`src/rtl/led_flash_ctrl.sv`:
```
// Switch-to-LED controller: per-channel sync + debounce, mode-selected LED drive,
// and a free-running heartbeat/blink phase shared by the blink and chase modes.
module led_flash_ctrl #(
  parameter int unsigned N_CH            = 2,
  parameter int unsigned DEBOUNCE_CYCLES = 500000,
  parameter int unsigned BLINK_HALF      = 25000000
) (
  input  logic            CLK,
  input  logic            RESET,
  input  logic [N_CH-1:0] SWITCH,
  input  logic [1:0]      MODE,
  output logic [N_CH-1:0] LED,
  output logic            HEARTBEAT
);

  localparam int unsigned CNT_W = (DEBOUNCE_CYCLES > 1) ? $clog2(DEBOUNCE_CYCLES) : 1;
  localparam int unsigned PRE_W = $clog2(BLINK_HALF);
  localparam int unsigned POS_W = (N_CH > 1) ? $clog2(N_CH) : 1;

  localparam logic [CNT_W-1:0] CNT_LAST = CNT_W'(DEBOUNCE_CYCLES - 1);
  localparam logic [PRE_W-1:0] PRE_LAST = PRE_W'(BLINK_HALF - 1);
  localparam logic [POS_W-1:0] POS_LAST = POS_W'(N_CH - 1);

  typedef enum logic [1:0] {
    MODE_FOLLOW = 2'd0,
    MODE_INVERT = 2'd1,
    MODE_BLINK  = 2'd2,
    MODE_CHASE  = 2'd3
  } mode_e;

  logic [N_CH-1:0]  s1;
  logic [N_CH-1:0]  s2;
  logic [N_CH-1:0]  deb;
  logic [CNT_W-1:0] cnt [N_CH];
  logic [PRE_W-1:0] presc;
  logic [POS_W-1:0] pos;
  logic             phase;
  logic             wrap_c;
  logic [N_CH-1:0]  chase_c;
  logic [N_CH-1:0]  led_next_c;

  assign HEARTBEAT = phase;
  assign wrap_c    = (presc == PRE_LAST);
  assign chase_c   = N_CH'(1) << pos;

  // Two-flop synchroniser for the asynchronous switch levels.
  always_ff @(posedge CLK) begin
    if (RESET) begin
      s1 <= '0;
      s2 <= '0;
    end else begin
      s1 <= SWITCH;
      s2 <= s1;
    end
  end

  // Per-channel debouncer: accept a new level only after it holds for DEBOUNCE_CYCLES.
  always_ff @(posedge CLK) begin
    if (RESET) begin
      deb <= '0;
      for (int c = 0; c < int'(N_CH); c++) begin
        cnt[c] <= '0;
      end
    end else begin
      for (int c = 0; c < int'(N_CH); c++) begin
        if (s2[c] == deb[c]) begin
          cnt[c] <= '0;
        end else if (cnt[c] == CNT_LAST) begin
          deb[c] <= s2[c];
          cnt[c] <= '0;
        end else begin
          cnt[c] <= cnt[c] + CNT_W'(1);
        end
      end
    end
  end

  // Blink prescaler; phase and chase position step on each wrap, independent of mode.
  always_ff @(posedge CLK) begin
    if (RESET) begin
      presc <= '0;
      phase <= 1'b0;
      pos   <= '0;
    end else if (wrap_c) begin
      presc <= '0;
      phase <= ~phase;
      pos   <= (pos == POS_LAST) ? '0 : pos + POS_W'(1);
    end else begin
      presc <= presc + PRE_W'(1);
    end
  end

  // Mode decode of the next LED pattern from the current debounced state.
  always_comb begin
    led_next_c = deb;
    case (mode_e'(MODE))
      MODE_FOLLOW: led_next_c = deb;
      MODE_INVERT: led_next_c = ~deb;
      MODE_BLINK:  led_next_c = deb & {N_CH{phase}};
      MODE_CHASE:  led_next_c = chase_c & deb;
      default:     led_next_c = deb;
    endcase
  end

  // LED output register.
  always_ff @(posedge CLK) begin
    if (RESET) begin
      LED <= '0;
    end else begin
      LED <= led_next_c;
    end
  end

endmodule

```
`config.mk`:
```
export PLATFORM = asap7
export DESIGN_NAME = led_flash_ctrl
export DESIGN_NICKNAME = d
export VERILOG_FILES = /design/src/rtl/led_flash_ctrl.sv
export SDC_FILE = /design/constraint.sdc
export NUM_CORES = 1
export LEC_CHECK = 0
export ABC_CLOCK_PERIOD_IN_PS = 400
export BUFFER_PORTS_ARGS = -buffer_cell BUFx2_ASAP7_75t_R
export CAP_MARGIN = 30
export CORE_ASPECT_RATIO = 1.75
export CORE_UTILIZATION = 61
export CORNER = TC
export DETAILED_ROUTE_END_ITERATION = 10
export GPL_TIMING_DRIVEN = 0
export PLACE_DENSITY = 0.78
export SLEW_MARGIN = 15
export SYNTH_ARGS = -nofsm -noshare
export SYNTH_HDL_FRONTEND = slang
export SYNTH_SLANG_ARGS = --single-unit
export TNS_END_PERCENT = 30
```
`constraint.sdc`:
```
# times in ps, capacitances in fF
create_clock -name CLK -period 400 [get_ports CLK]
set_clock_uncertainty 5 [all_clocks]
set_input_delay 60 -clock CLK [delete_from_list [all_inputs] [get_ports CLK]]
set_output_delay 60 -clock CLK [all_outputs]
set_load 2 [all_outputs]
```
======== Yosys cells after proc, flatten, opt, wreduce, memory -nomap -nowiden ========
Memories as Yosys holds them, arrays and structs flattened.
Index checks and enable logic that the tools add are counted.
word-level totals
  register bits after elaboration ......... 35
  RAM bits ................................ 38
  logic and storage cells ................. 70
  memories kept ........................... 1
operators by class
  add/subtract/negate cells ............... 4
  equal/unequal tests ..................... 8
  shifts and indexed selects .............. 1
  muxes and demuxes ....................... 32
  bitwise gates (word level) .............. 12
  reductions and logical operators ........ 4
memory list
  name  depth  bits a word  read ports  clocked after Yosys merged registers in  wr ports  line  source
  cnt   2      19           2           0                                        2         34    logic [CNT_W-1:0] cnt [N_CH];
operators with widths
  kind                                                                    number
  19-bit two-way mux                                                      6
  19-bit by 1-bit adder with 19-bit output (second input constant)        2
  19-bit equality test (second input constant)                            2
  25-bit by 1-bit adder with 25-bit output (second input constant)        1
  25-bit equality test (second input constant)                            1
  1-bit two-way mux                                                       25
  2-bit case mux with 4 select lines                                      1
  1-bit bitwise OR                                                        6
  2-bit AND                                                               2
  2-bit equality test (second input constant)                             2
  2-bit AND reduction                                                     2
  1-bit inverter                                                          3
  1-bit equality test                                                     2
  2-bit by 1-bit equality test with 1-bit output (second input constant)  1
  2-bit zero test                                                         1
  2-bit inverter                                                          1
  2-bit OR reduction                                                      1
  1-bit by 1-bit << shifter with 2-bit output (first input constant)      1
  1-bit adder (second input constant)                                     1

======== Longest topological paths before layout ========
Gate-level depths: netlist of the first run.
  depth after elaboration ................. 7
  gate-level depth with buffers ........... 7
  gate-level depth less buffers ........... 5

======== Least setup slack after synthesis of the first run ========
Ideal clock, no wire load.
  kind .................................... reg-to-reg
  start ................................... memory cnt[0][0] (netlist bit)
  end ..................................... memory cnt[0][17] (netlist bit)
  library setup time ...................... 17.3 ps
  arrival ................................. 298.5 ps
  slack ................................... 79.1 ps
  cell stages (with the launch flop) ...... 7
  clock period less this slack ............ 320.9 ps
  cells stage by stage .................... DFFHQNx1 -> OR5x1 -> BUFx3 -> OR3x1 -> OR5x1 -> XOR2x2 -> AND2x2
RTL lines
  item                line
  start: declaration  34

==> results_dict.tcl, run 1 <==
set metrics [dict create \
    initial_utilization 0.633 \
    stdcell_count 423 \
    drc 0 \
    cts_buffers 9 \
    clkTransAtPathRegs_ps 22 \
    post-route-cell-area_um2 49.4 \
    vias_per_cell 6.38 \
    drv_slew 0 \
    worst_pin_slew_ps 75.2 \
    vdd_ir_drop_max_mv 2.59 \
    yosysWarnings 1 \
    final_common_cell "DFFHQNx1" \
    crit_type "register to register" \
    routed_wl_um 630 \
    cts_resized 0 \
    numPortBuffers 7 \
    cts_root_buf "BUFx4" \
    cts_hold_buf 0 \
    clock-sinks 73 \
    syn_area_um2 45.0 \
    ys.flop_type "DFFHQNx1" \
    area_growth_pct 9.82 \
    power_density_mw_per_mm2 7240 \
    grt_pass1_vias 2559 \
    finalSetupTns_ps 0 \
    synth-seq-cells 73 \
    die_y_um 13.4 \
    ant_nets 0 \
    grt_max_degree 12 \
    grt_pass1_wl_um 1070 \
    place_hpwl_um 466 \
    drt_iter0_drc 26 \
    reg2reg_slack_ps 65 \
    die_w_um 8.49 \
    cp_top_family "simple AND/OR/NAND/NOR gates" \
    critPathMostFrequentCell "OR5x1" \
    drt-wirelength-per-cell_um 1.49 \
    syn_nets 324 \
    antenna_cells 0 \
    hold_viol 0 \
    status "finished, final reports clean" \
    grt.busiest_layer "M3" \
    row_count 41 \
    pre_cts_ws_ps 63.7 \
    cpPeakStageDelay_ps 67 \
    p_leak_nw 43.1 \
    fmax_ghz 2.99 \
    seq_area_frac_synth 0.473 \
    synth-async-reset-ratio 0 \
    gp_congestion 0.516 \
    finalWorstSetupSlack_ps 65.3 \
    gr-total-overflow 0 \
    cts_max_path_buffers 2 \
    arrival_ps 383 \
    p_total_w 0.000358 \
    cap_violations 0 \
    placed_area_um2 47.9 \
    r2r-start "cnt[0][1]" \
    r2r.worst_path.cells 6 \
    timing.rr.end "cnt[0][17]" \
    slowest_stage "OR5x1" \
    hold_depth 2 \
    path_cells "OR5x1 > BUFx3 > OR3x1 > OR5x1 > XOR2x2 > AND2x2" \
    gr-usage-m3 0.155 \
    critical_path_buf_inv_count 1 \
    layout_common_cells "DFFHQNx1 (73), AND3x1 (44), NAND2x1 (32)" \
    synth_cell_types 27 \
    grt.m4_usage 0.0293 \
    gr-usage-all-layers 0.0751 \
    vias 2698 \
    cp_data_required_time_ps 448 \
    cts_tree "done" \
    core_area_um2 71.1 \
    m2_usage 0.152 \
    max-slew-margin-rel 0.765 \
    final_nets 342 \
    insertion_delay_ps 63 \
    synth_cells 318 \
    cp-end-kind "register" \
    worstPathMaxFanout 8 \
    die-area_um2 113 \
    ios 9 \
    finalSetupViolCount 0 \
    min_to "s1[1]" \
    hold_start "SWITCH[1]" \
    worstSetupStartpointType "register" \
    period_share 0.837 \
    grt_setup_unrepaired "no" \
    dpl.cell_count 407 \
    drt_pass1_iterations 2 \
    fin_crit_ps 335 \
    cts_setup_buffers 0 \
    drive_above_1_share 0.264 \
    synth_area_per_cell_um2 0.141 \
    cts_htree_levels 3 \
    hold_path.class "input pin to register" \
]
logic make-up after synthesis:
logic type      Yosys count  synth area share
buf+inv                  23            0.0282
simple gates            178             0.366
compound gates           26            0.0677
xor+xnor                 18            0.0648
flops                    73             0.473
sequential cells by signal (all words and copies together) (netlist names):
signal	cells
HEARTBEAT	1
s1	2
pos	1
LED	2
deb	2
s2	2
presc	25
cnt	38
Yosys cell counts, drive strengths merged, types with 3 or more instances:
| cell | number | area (um^2) |
|---|---|---|
| AND3 | 46 | 4.05 |
| NAND2 | 32 | 2.80 |
| XOR2 | 11 | 1.76 |
| NOR2 | 11 | 0.962 |
| OR4 | 14 | 1.43 |
| OAI21 | 16 | 1.87 |
| XNOR2 | 7 | 1.15 |
| DFFHQN | 73 | 21.3 |
| OA211 | 5 | 0.583 |
| BUF | 8 | 0.612 |
| OR3 | 20 | 1.75 |
| AND2 | 22 | 1.92 |
| AND4 | 8 | 0.816 |
| OR5 | 8 | 0.933 |
| INV | 15 | 0.656 |
| OR2 | 12 | 1.05 |
| NOR3 | 3 | 0.481 |
final cells by class:
class | count | area, um^2
clock inverter | 2 | 0.146
clock buffer | 14 | 1.37
multi-input combinational | 222 | 22.4
inverter | 15 | 0.656
sequential | 73 | 21.3
timing repair buffer | 7 | 0.510
buffer | 8 | 0.612
tap | 82 | 2.39
fill | 377 | 21.7
where the power goes:
group | switching, W | internal, W | total (W)
logic | 0.00000499 | 0.00000447 | 0.00000948
clock network | 0.0000712 | 0.0000587 | 0.000130
registers | 0.00000163 | 0.000216 | 0.000218
total | 0.0000778 | 0.000280 | 0.000358
per-stage QoR:
stage | utilization | hold WS [ps]
2_1_floorplan | - | 43.8
3_3_place_gp | 0.673 | 44.0
3_5_place_dp | 0.673 | 45.1
4_1_cts | 0.695 | 8.11
5_1_grt | 0.695 | 5.35
6_report | 0.695 | 9.68
worst reg2reg max path, stage by stage, from the launching register on:
cell and delay, ps:
DFFHQNx1 66, OR5x1 49, BUFx3 27, OR3x1 51, OR5x1 68, XOR2x2 41, AND2x2 19
how the worst max path moves through the flow:
stage	start	endpoint	cells past startpoint
CTS	cnt[0][0]	cnt[0][17]	6
finish	cnt[0][1]	cnt[0][17]	6
global route	cnt[0][0]	cnt[0][17]	6
floorplan	cnt[0][0]	cnt[0][17]	6
detailed placement	cnt[0][0]	cnt[0][17]	6
global placement	cnt[0][0]	cnt[0][17]	6
layer usage:
metal / vias up / wire length (um)
M1: 1140 / -
M7: - / 0
M3: 72 / 335
M2: 1474 / 247
M5: 0 / 15
M4: 12 / 31
M6: 0 / 0
Power figures use the tool's default switching activity.
==> run 2, diff against run 1 <==
--- a/config.mk
+++ b/config.mk
@@ -5,7 +5,7 @@
 export SDC_FILE = /design/constraint.sdc
 export NUM_CORES = 1
 export LEC_CHECK = 0
-export ABC_CLOCK_PERIOD_IN_PS = 400
+export ABC_CLOCK_PERIOD_IN_PS = 340
 export BUFFER_PORTS_ARGS = -buffer_cell BUFx2_ASAP7_75t_R
 export CAP_MARGIN = 30
 export CORE_ASPECT_RATIO = 1.75
==> constraint.sdc (replaced) <==
# times in ps, capacitances in fF
create_clock -name CLK -period 340 [get_ports CLK]
set_clock_uncertainty 5 [all_clocks]
set_input_delay 51 -clock CLK [delete_from_list [all_inputs] [get_ports CLK]]
set_output_delay 51 -clock CLK [all_outputs]
set_load 2 [all_outputs]
==> results_dict.tcl, run 2 (synthesis results as in run 1) <==
set metrics [dict create \
    status "finished, final reports clean" \
    grt_setup_unrepaired "no" \
    ios 9 \
    hold_start "RESET" \
    fmax_ghz 3.02 \
    grt_max_degree 12 \
    gp_congestion 0.516 \
    hold_path.class "input pin to register" \
    worstPathMaxFanout 10 \
    vias_per_cell 6.35 \
    drt-wirelength-per-cell_um 1.48 \
    area_growth_pct 10.5 \
    r2r.worst_path.cells 7 \
    cts_tree "done" \
    final_common_cell "DFFHQNx1" \
    cp-end-kind "register" \
    cap_violations 0 \
    timing.rr.end "presc[24]" \
    power_density_mw_per_mm2 8470 \
    clock-sinks 73 \
    core_area_um2 71.1 \
    vdd_ir_drop_max_mv 3.05 \
    cts_root_buf "BUFx4" \
    min_to "s2[1]" \
    wl_m2_um 247 \
    grt_pass1_wl_um 1070 \
    hold_viol 0 \
    cp_data_required_time_ps 385 \
    final_util 0.699 \
    clkTransAtPathRegs_ps 22 \
    m4_length_um 29 \
    grt.m4_usage 0.0289 \
    row_count 41 \
    antenna_cells 0 \
    gr-usage-all-layers 0.0752 \
    largest_reg_flops 38 \
    reg_top3 "cnt x38, presc x25" \
    period_share 0.973 \
    cts_max_path_buffers 2 \
    place_hpwl_um 466 \
    final_nets 345 \
    gr-usage-m3 0.155 \
    initial_utilization 0.633 \
    drv_slew 0 \
    worstSetupStartpointType "register" \
    routed_wl_um 632 \
    fin_crit_ps 331 \
    drt_pass1_iterations 2 \
    numPortBuffers 7 \
    finalSetupViolCount 0 \
    r2r-start "presc[0]" \
    regMostFlops "cnt" \
    gr-total-overflow 0 \
    ant_nets 0 \
    finalSetupTns_ps 0 \
    drt_iter0_drc 29 \
    drive_above_1_share 0.273 \
    grt.busiest_layer "M3" \
    arrival_ps 376 \
    cts_buffers 9 \
    hold_ws_ps 8.99 \
    worst_pin_slew_ps 75.6 \
    layout_common_cells "DFFHQNx1 (73), AND3x1 (44), NAND2x1 (32)" \
    die_w_um 8.49 \
    drc 0 \
    grt_pass1_vias 2569 \
    m2_usage 0.153 \
    vias 2705 \
    hold_depth 2 \
    die-area_um2 113 \
    reg2reg_slack_ps 9 \
    multiInputGateArea_um2 22.5 \
    wl_m3_um 339 \
    regArea_um2 21.3 \
    die_y_um 13.4 \
    insertion_delay_ps 63 \
    cts_htree_levels 3 \
    max-slew-margin-rel 0.764 \
    p_leak_nw 43.7 \
    crit_type "register to register" \
    fillers 374 \
]
## run 2: stage by stage
step           cell area, um^2  std cells  power [W]  setup slack [ps]
2_1_floorplan             45.0        318   0.000276              19.1
3_3_place_gp              47.9        407   0.000278              5.04
3_5_place_dp              47.9        407   0.000278              3.74
4_1_cts                   49.6        425   0.000423              5.05
5_1_grt                   49.7        426   0.000431              1.90
6_report                  49.7        426   0.000421              9.30
## run 2: cell type report
| class | instances | area share |
|---|---|---|
| Buffer | 8 | 0.0135 |
| Clock buffer | 14 | 0.0276 |
| Clock inverter | 2 | 0.00293 |
| Inverter | 15 | 0.0132 |
| Multi-Input combinational cell | 222 | 0.452 |
| Sequential cell | 73 | 0.428 |
| Tap cell | 82 | 0.0481 |
| Timing Repair Buffer | 10 | 0.0150 |
## run 2: per-layer routing
layer	vias to the layer above	share of wire
M1	1146	-
M2	1483	0.39
M3	64	0.54
M4	12	0.046
M5	0	0.024
M6	0	0
M7	-	0
## run 2: worst max path at each step
stage,to,slack (ps),startpoint
final,presc[24],9,presc[0]
after global routing,cnt[1][18],2,cnt[1][0]
after CTS,cnt[0][17],5,cnt[0][0]
after detailed placement,cnt[0][17],4,cnt[0][0]
after global placement,cnt[0][17],5,cnt[0][0]
after floorplan,cnt[0][17],19,cnt[0][0]
## run 2: worst max-delay path, stage by stage, from the launching register on
cell,delay (ps)
DFFHQNx1,70
OR5x1,45
BUFx2,29
OR4x1,50
BUFx6f,27
OR3x1,35
XOR2x2,36
AND2x2,19
## run 2: where the power goes
| group | switching [W] | internal [W] |
|---|---|---|
| sequential | 0.00000189 | 0.000255 |
| clock | 0.0000839 | 0.0000691 |
| combinational | 0.00000603 | 0.00000566 |
| total | 0.0000918 | 0.000329 |
## run 2: repair_timing
| item | CTS | global route |
|---|---|---|
| endpoints found under the setup margin | 0 | 2 |
| hold buffers | 2 | 0 |
| setup buffers | 0 | 1 |
| gates resized for setup | 0 | 2 |
| hold endpoints to repair | 2 | 0 |
==> run 3, diff against run 2 <==
--- a/config.mk
+++ b/config.mk
@@ -9,11 +9,11 @@
 export BUFFER_PORTS_ARGS = -buffer_cell BUFx2_ASAP7_75t_R
 export CAP_MARGIN = 30
 export CORE_ASPECT_RATIO = 1.75
-export CORE_UTILIZATION = 61
+export CORE_UTILIZATION = 43
 export CORNER = TC
 export DETAILED_ROUTE_END_ITERATION = 10
 export GPL_TIMING_DRIVEN = 0
-export PLACE_DENSITY = 0.78
+export PLACE_DENSITY = 0.59
 export SLEW_MARGIN = 15
 export SYNTH_ARGS = -nofsm -noshare
 export SYNTH_HDL_FRONTEND = slang
==> results_dict.tcl, run 3 (synthesis results as in run 1) <==
set metrics [dict create \
    drc 0 \
    crit_type "register to register" \
    layout_common_cells "DFFHQNx1 (73), AND3x1 (44), NAND2x1 (32)" \
    finalWorstSetupSlack_ps 8.82 \
    cp_data_required_time_ps 386 \
    finalSetupTns_ps 0 \
    reg2reg_slack_ps 9 \
    gr-total-overflow 0 \
    cp-end-kind "register" \
    grt_max_degree 13 \
    die_w_um 9.73 \
    fin_crit_ps 331 \
    reg_top3 "cnt x38, presc x25" \
    drt_iter0_drc 41 \
    numPortBuffers 7 \
    worstPathMaxFanout 8 \
    grt_pass1_wl_um 1170 \
    clkTransAtPathRegs_ps 23 \
    pre_cts_ws_ps 2.64 \
    cts_max_path_buffers 2 \
    row_count 49 \
    p_total_w 0.000471 \
    final_nets 346 \
    worst_pin_slew_ps 75.2 \
    grt_pass1_vias 2717 \
    dpl.cell_count 423 \
    period_share 0.974 \
    max-slew-margin-rel 0.765 \
    cts_htree_levels 3 \
    place_hpwl_um 507 \
    hold_viol 0 \
    final_common_cell "DFFHQNx1" \
    fmax_ghz 3.02 \
    vdd_ir_drop_max_mv 2.21 \
    cts_buffers 9 \
    largest_reg_flops 38 \
    core_area_um2 101 \
    vias_per_cell 6.13 \
    min_to "s2[0]" \
    initial_utilization 0.444 \
    hold_path.class "input pin to register" \
    drt_pass1_iterations 4 \
    gr-usage-all-layers 0.0590 \
    cap_violations 0 \
    grt_setup_unrepaired "no" \
    power_density_mw_per_mm2 9270 \
    cts_tree "done" \
    gp_congestion 0.519 \
    clock-sinks 73 \
    final_util 0.501 \
    drt-wirelength-per-cell_um 1.55 \
    arrival_ps 377 \
    die_y_um 15.5 \
    worstSetupStartpointType "register" \
    regMostFlops "cnt" \
    status "finished, final reports clean" \
    insertion_delay_ps 62 \
    timing.rr.end "cnt[0][17]" \
    drive_above_1_share 0.275 \
    fillers 552 \
    r2r.worst_path.cells 6 \
    stdcell_count 443 \
    ios 9 \
    r2r-start "cnt[0][1]" \
    area_growth_pct 13.0 \
    hold_depth 2 \
    vias 2714 \
    ant_nets 0 \
    die-area_um2 151 \
    routed_wl_um 686 \
    p_leak_nw 44.8 \
    antenna_cells 0 \
    cts_root_buf "BUFx4" \
    drv_slew 0 \
    finalSetupViolCount 0 \
    hold_start "RESET" \
]
run 3: worst max-delay path, cell delays in order (launching register included):
cell	delay, ps
DFFHQNx1	67
OR5x1	48
BUFx3	26
OR3x2	48
OR5x1	65
XOR2x2	41
AND2x2	19
run 3: power by group:
group	switching (W)	leakage [nW]	internal, W	total [W]
sequential	0.00000191	16.0	0.000255	0.000256
clock	0.0000886	2.83	0.000114	0.000203
combinational	0.00000608	26.0	0.00000576	0.0000119
run 3: worst max-delay path by stage:
stage	slack (ps)	to	depth (start not counted)	startpoint
2_1_floorplan	19	cnt[0][17]	6	cnt[0][0]
3_3_place_gp	1	cnt[0][17]	6	cnt[0][0]
3_5_place_dp	3	cnt[0][17]	6	cnt[0][0]
4_1_cts	2	cnt[0][17]	6	cnt[0][0]
5_1_grt	0.8	cnt[0][17]	6	cnt[0][1]
6_report	9	cnt[0][17]	6	cnt[0][1]
run 3: area by class of cell:
class | instances | area [um^2] | share of cell area
inverter | 15 | 0.656 | 0.0129
clock inverter | 2 | 0.146 | 0.00287
clock buffer | 14 | 2.00 | 0.0393
multi-input combinational | 222 | 22.5 | 0.442
buffer | 8 | 0.612 | 0.0120
tap | 98 | 2.86 | 0.0562
sequential | 73 | 21.3 | 0.419
timing repair buffer | 11 | 0.831 | 0.0163
run 3: metrics by stage:
step / hold slack, ps / cell area, um^2
floorplan: 43.8 / 45.0
global placement: 44.5 / 48.4
detailed placement: 45.5 / 48.4
CTS: 9.41 / 50.7
global route: 7.66 / 50.8
finish: 10.7 / 50.8
run 3: layer usage:
| metal | up-vias | wire, um | share of wire | global-route usage |
|---|---|---|---|---|
| M7 | - | 0 | 0 | 0 |
| M6 | 0 | 0 | 0 | 0 |
| M5 | 0 | 19 | 0.028 | 0.0252 |
| M4 | 18 | 23 | 0.034 | 0.0158 |
| M3 | 51 | 395 | 0.58 | 0.137 |
| M2 | 1496 | 248 | 0.36 | 0.106 |
| M1 | 1149 | - | - | - |
run 3: timing repair:
| item | in CTS | in global routing |
|---|---|---|
| setup endpoints to repair | 0 | 2 |
| setup buffers | 0 | 2 |
| hold buffers | 2 | 0 |
| endpoints found under the hold margin | 2 | 0 |
| gates resized for setup | 0 | 1 |
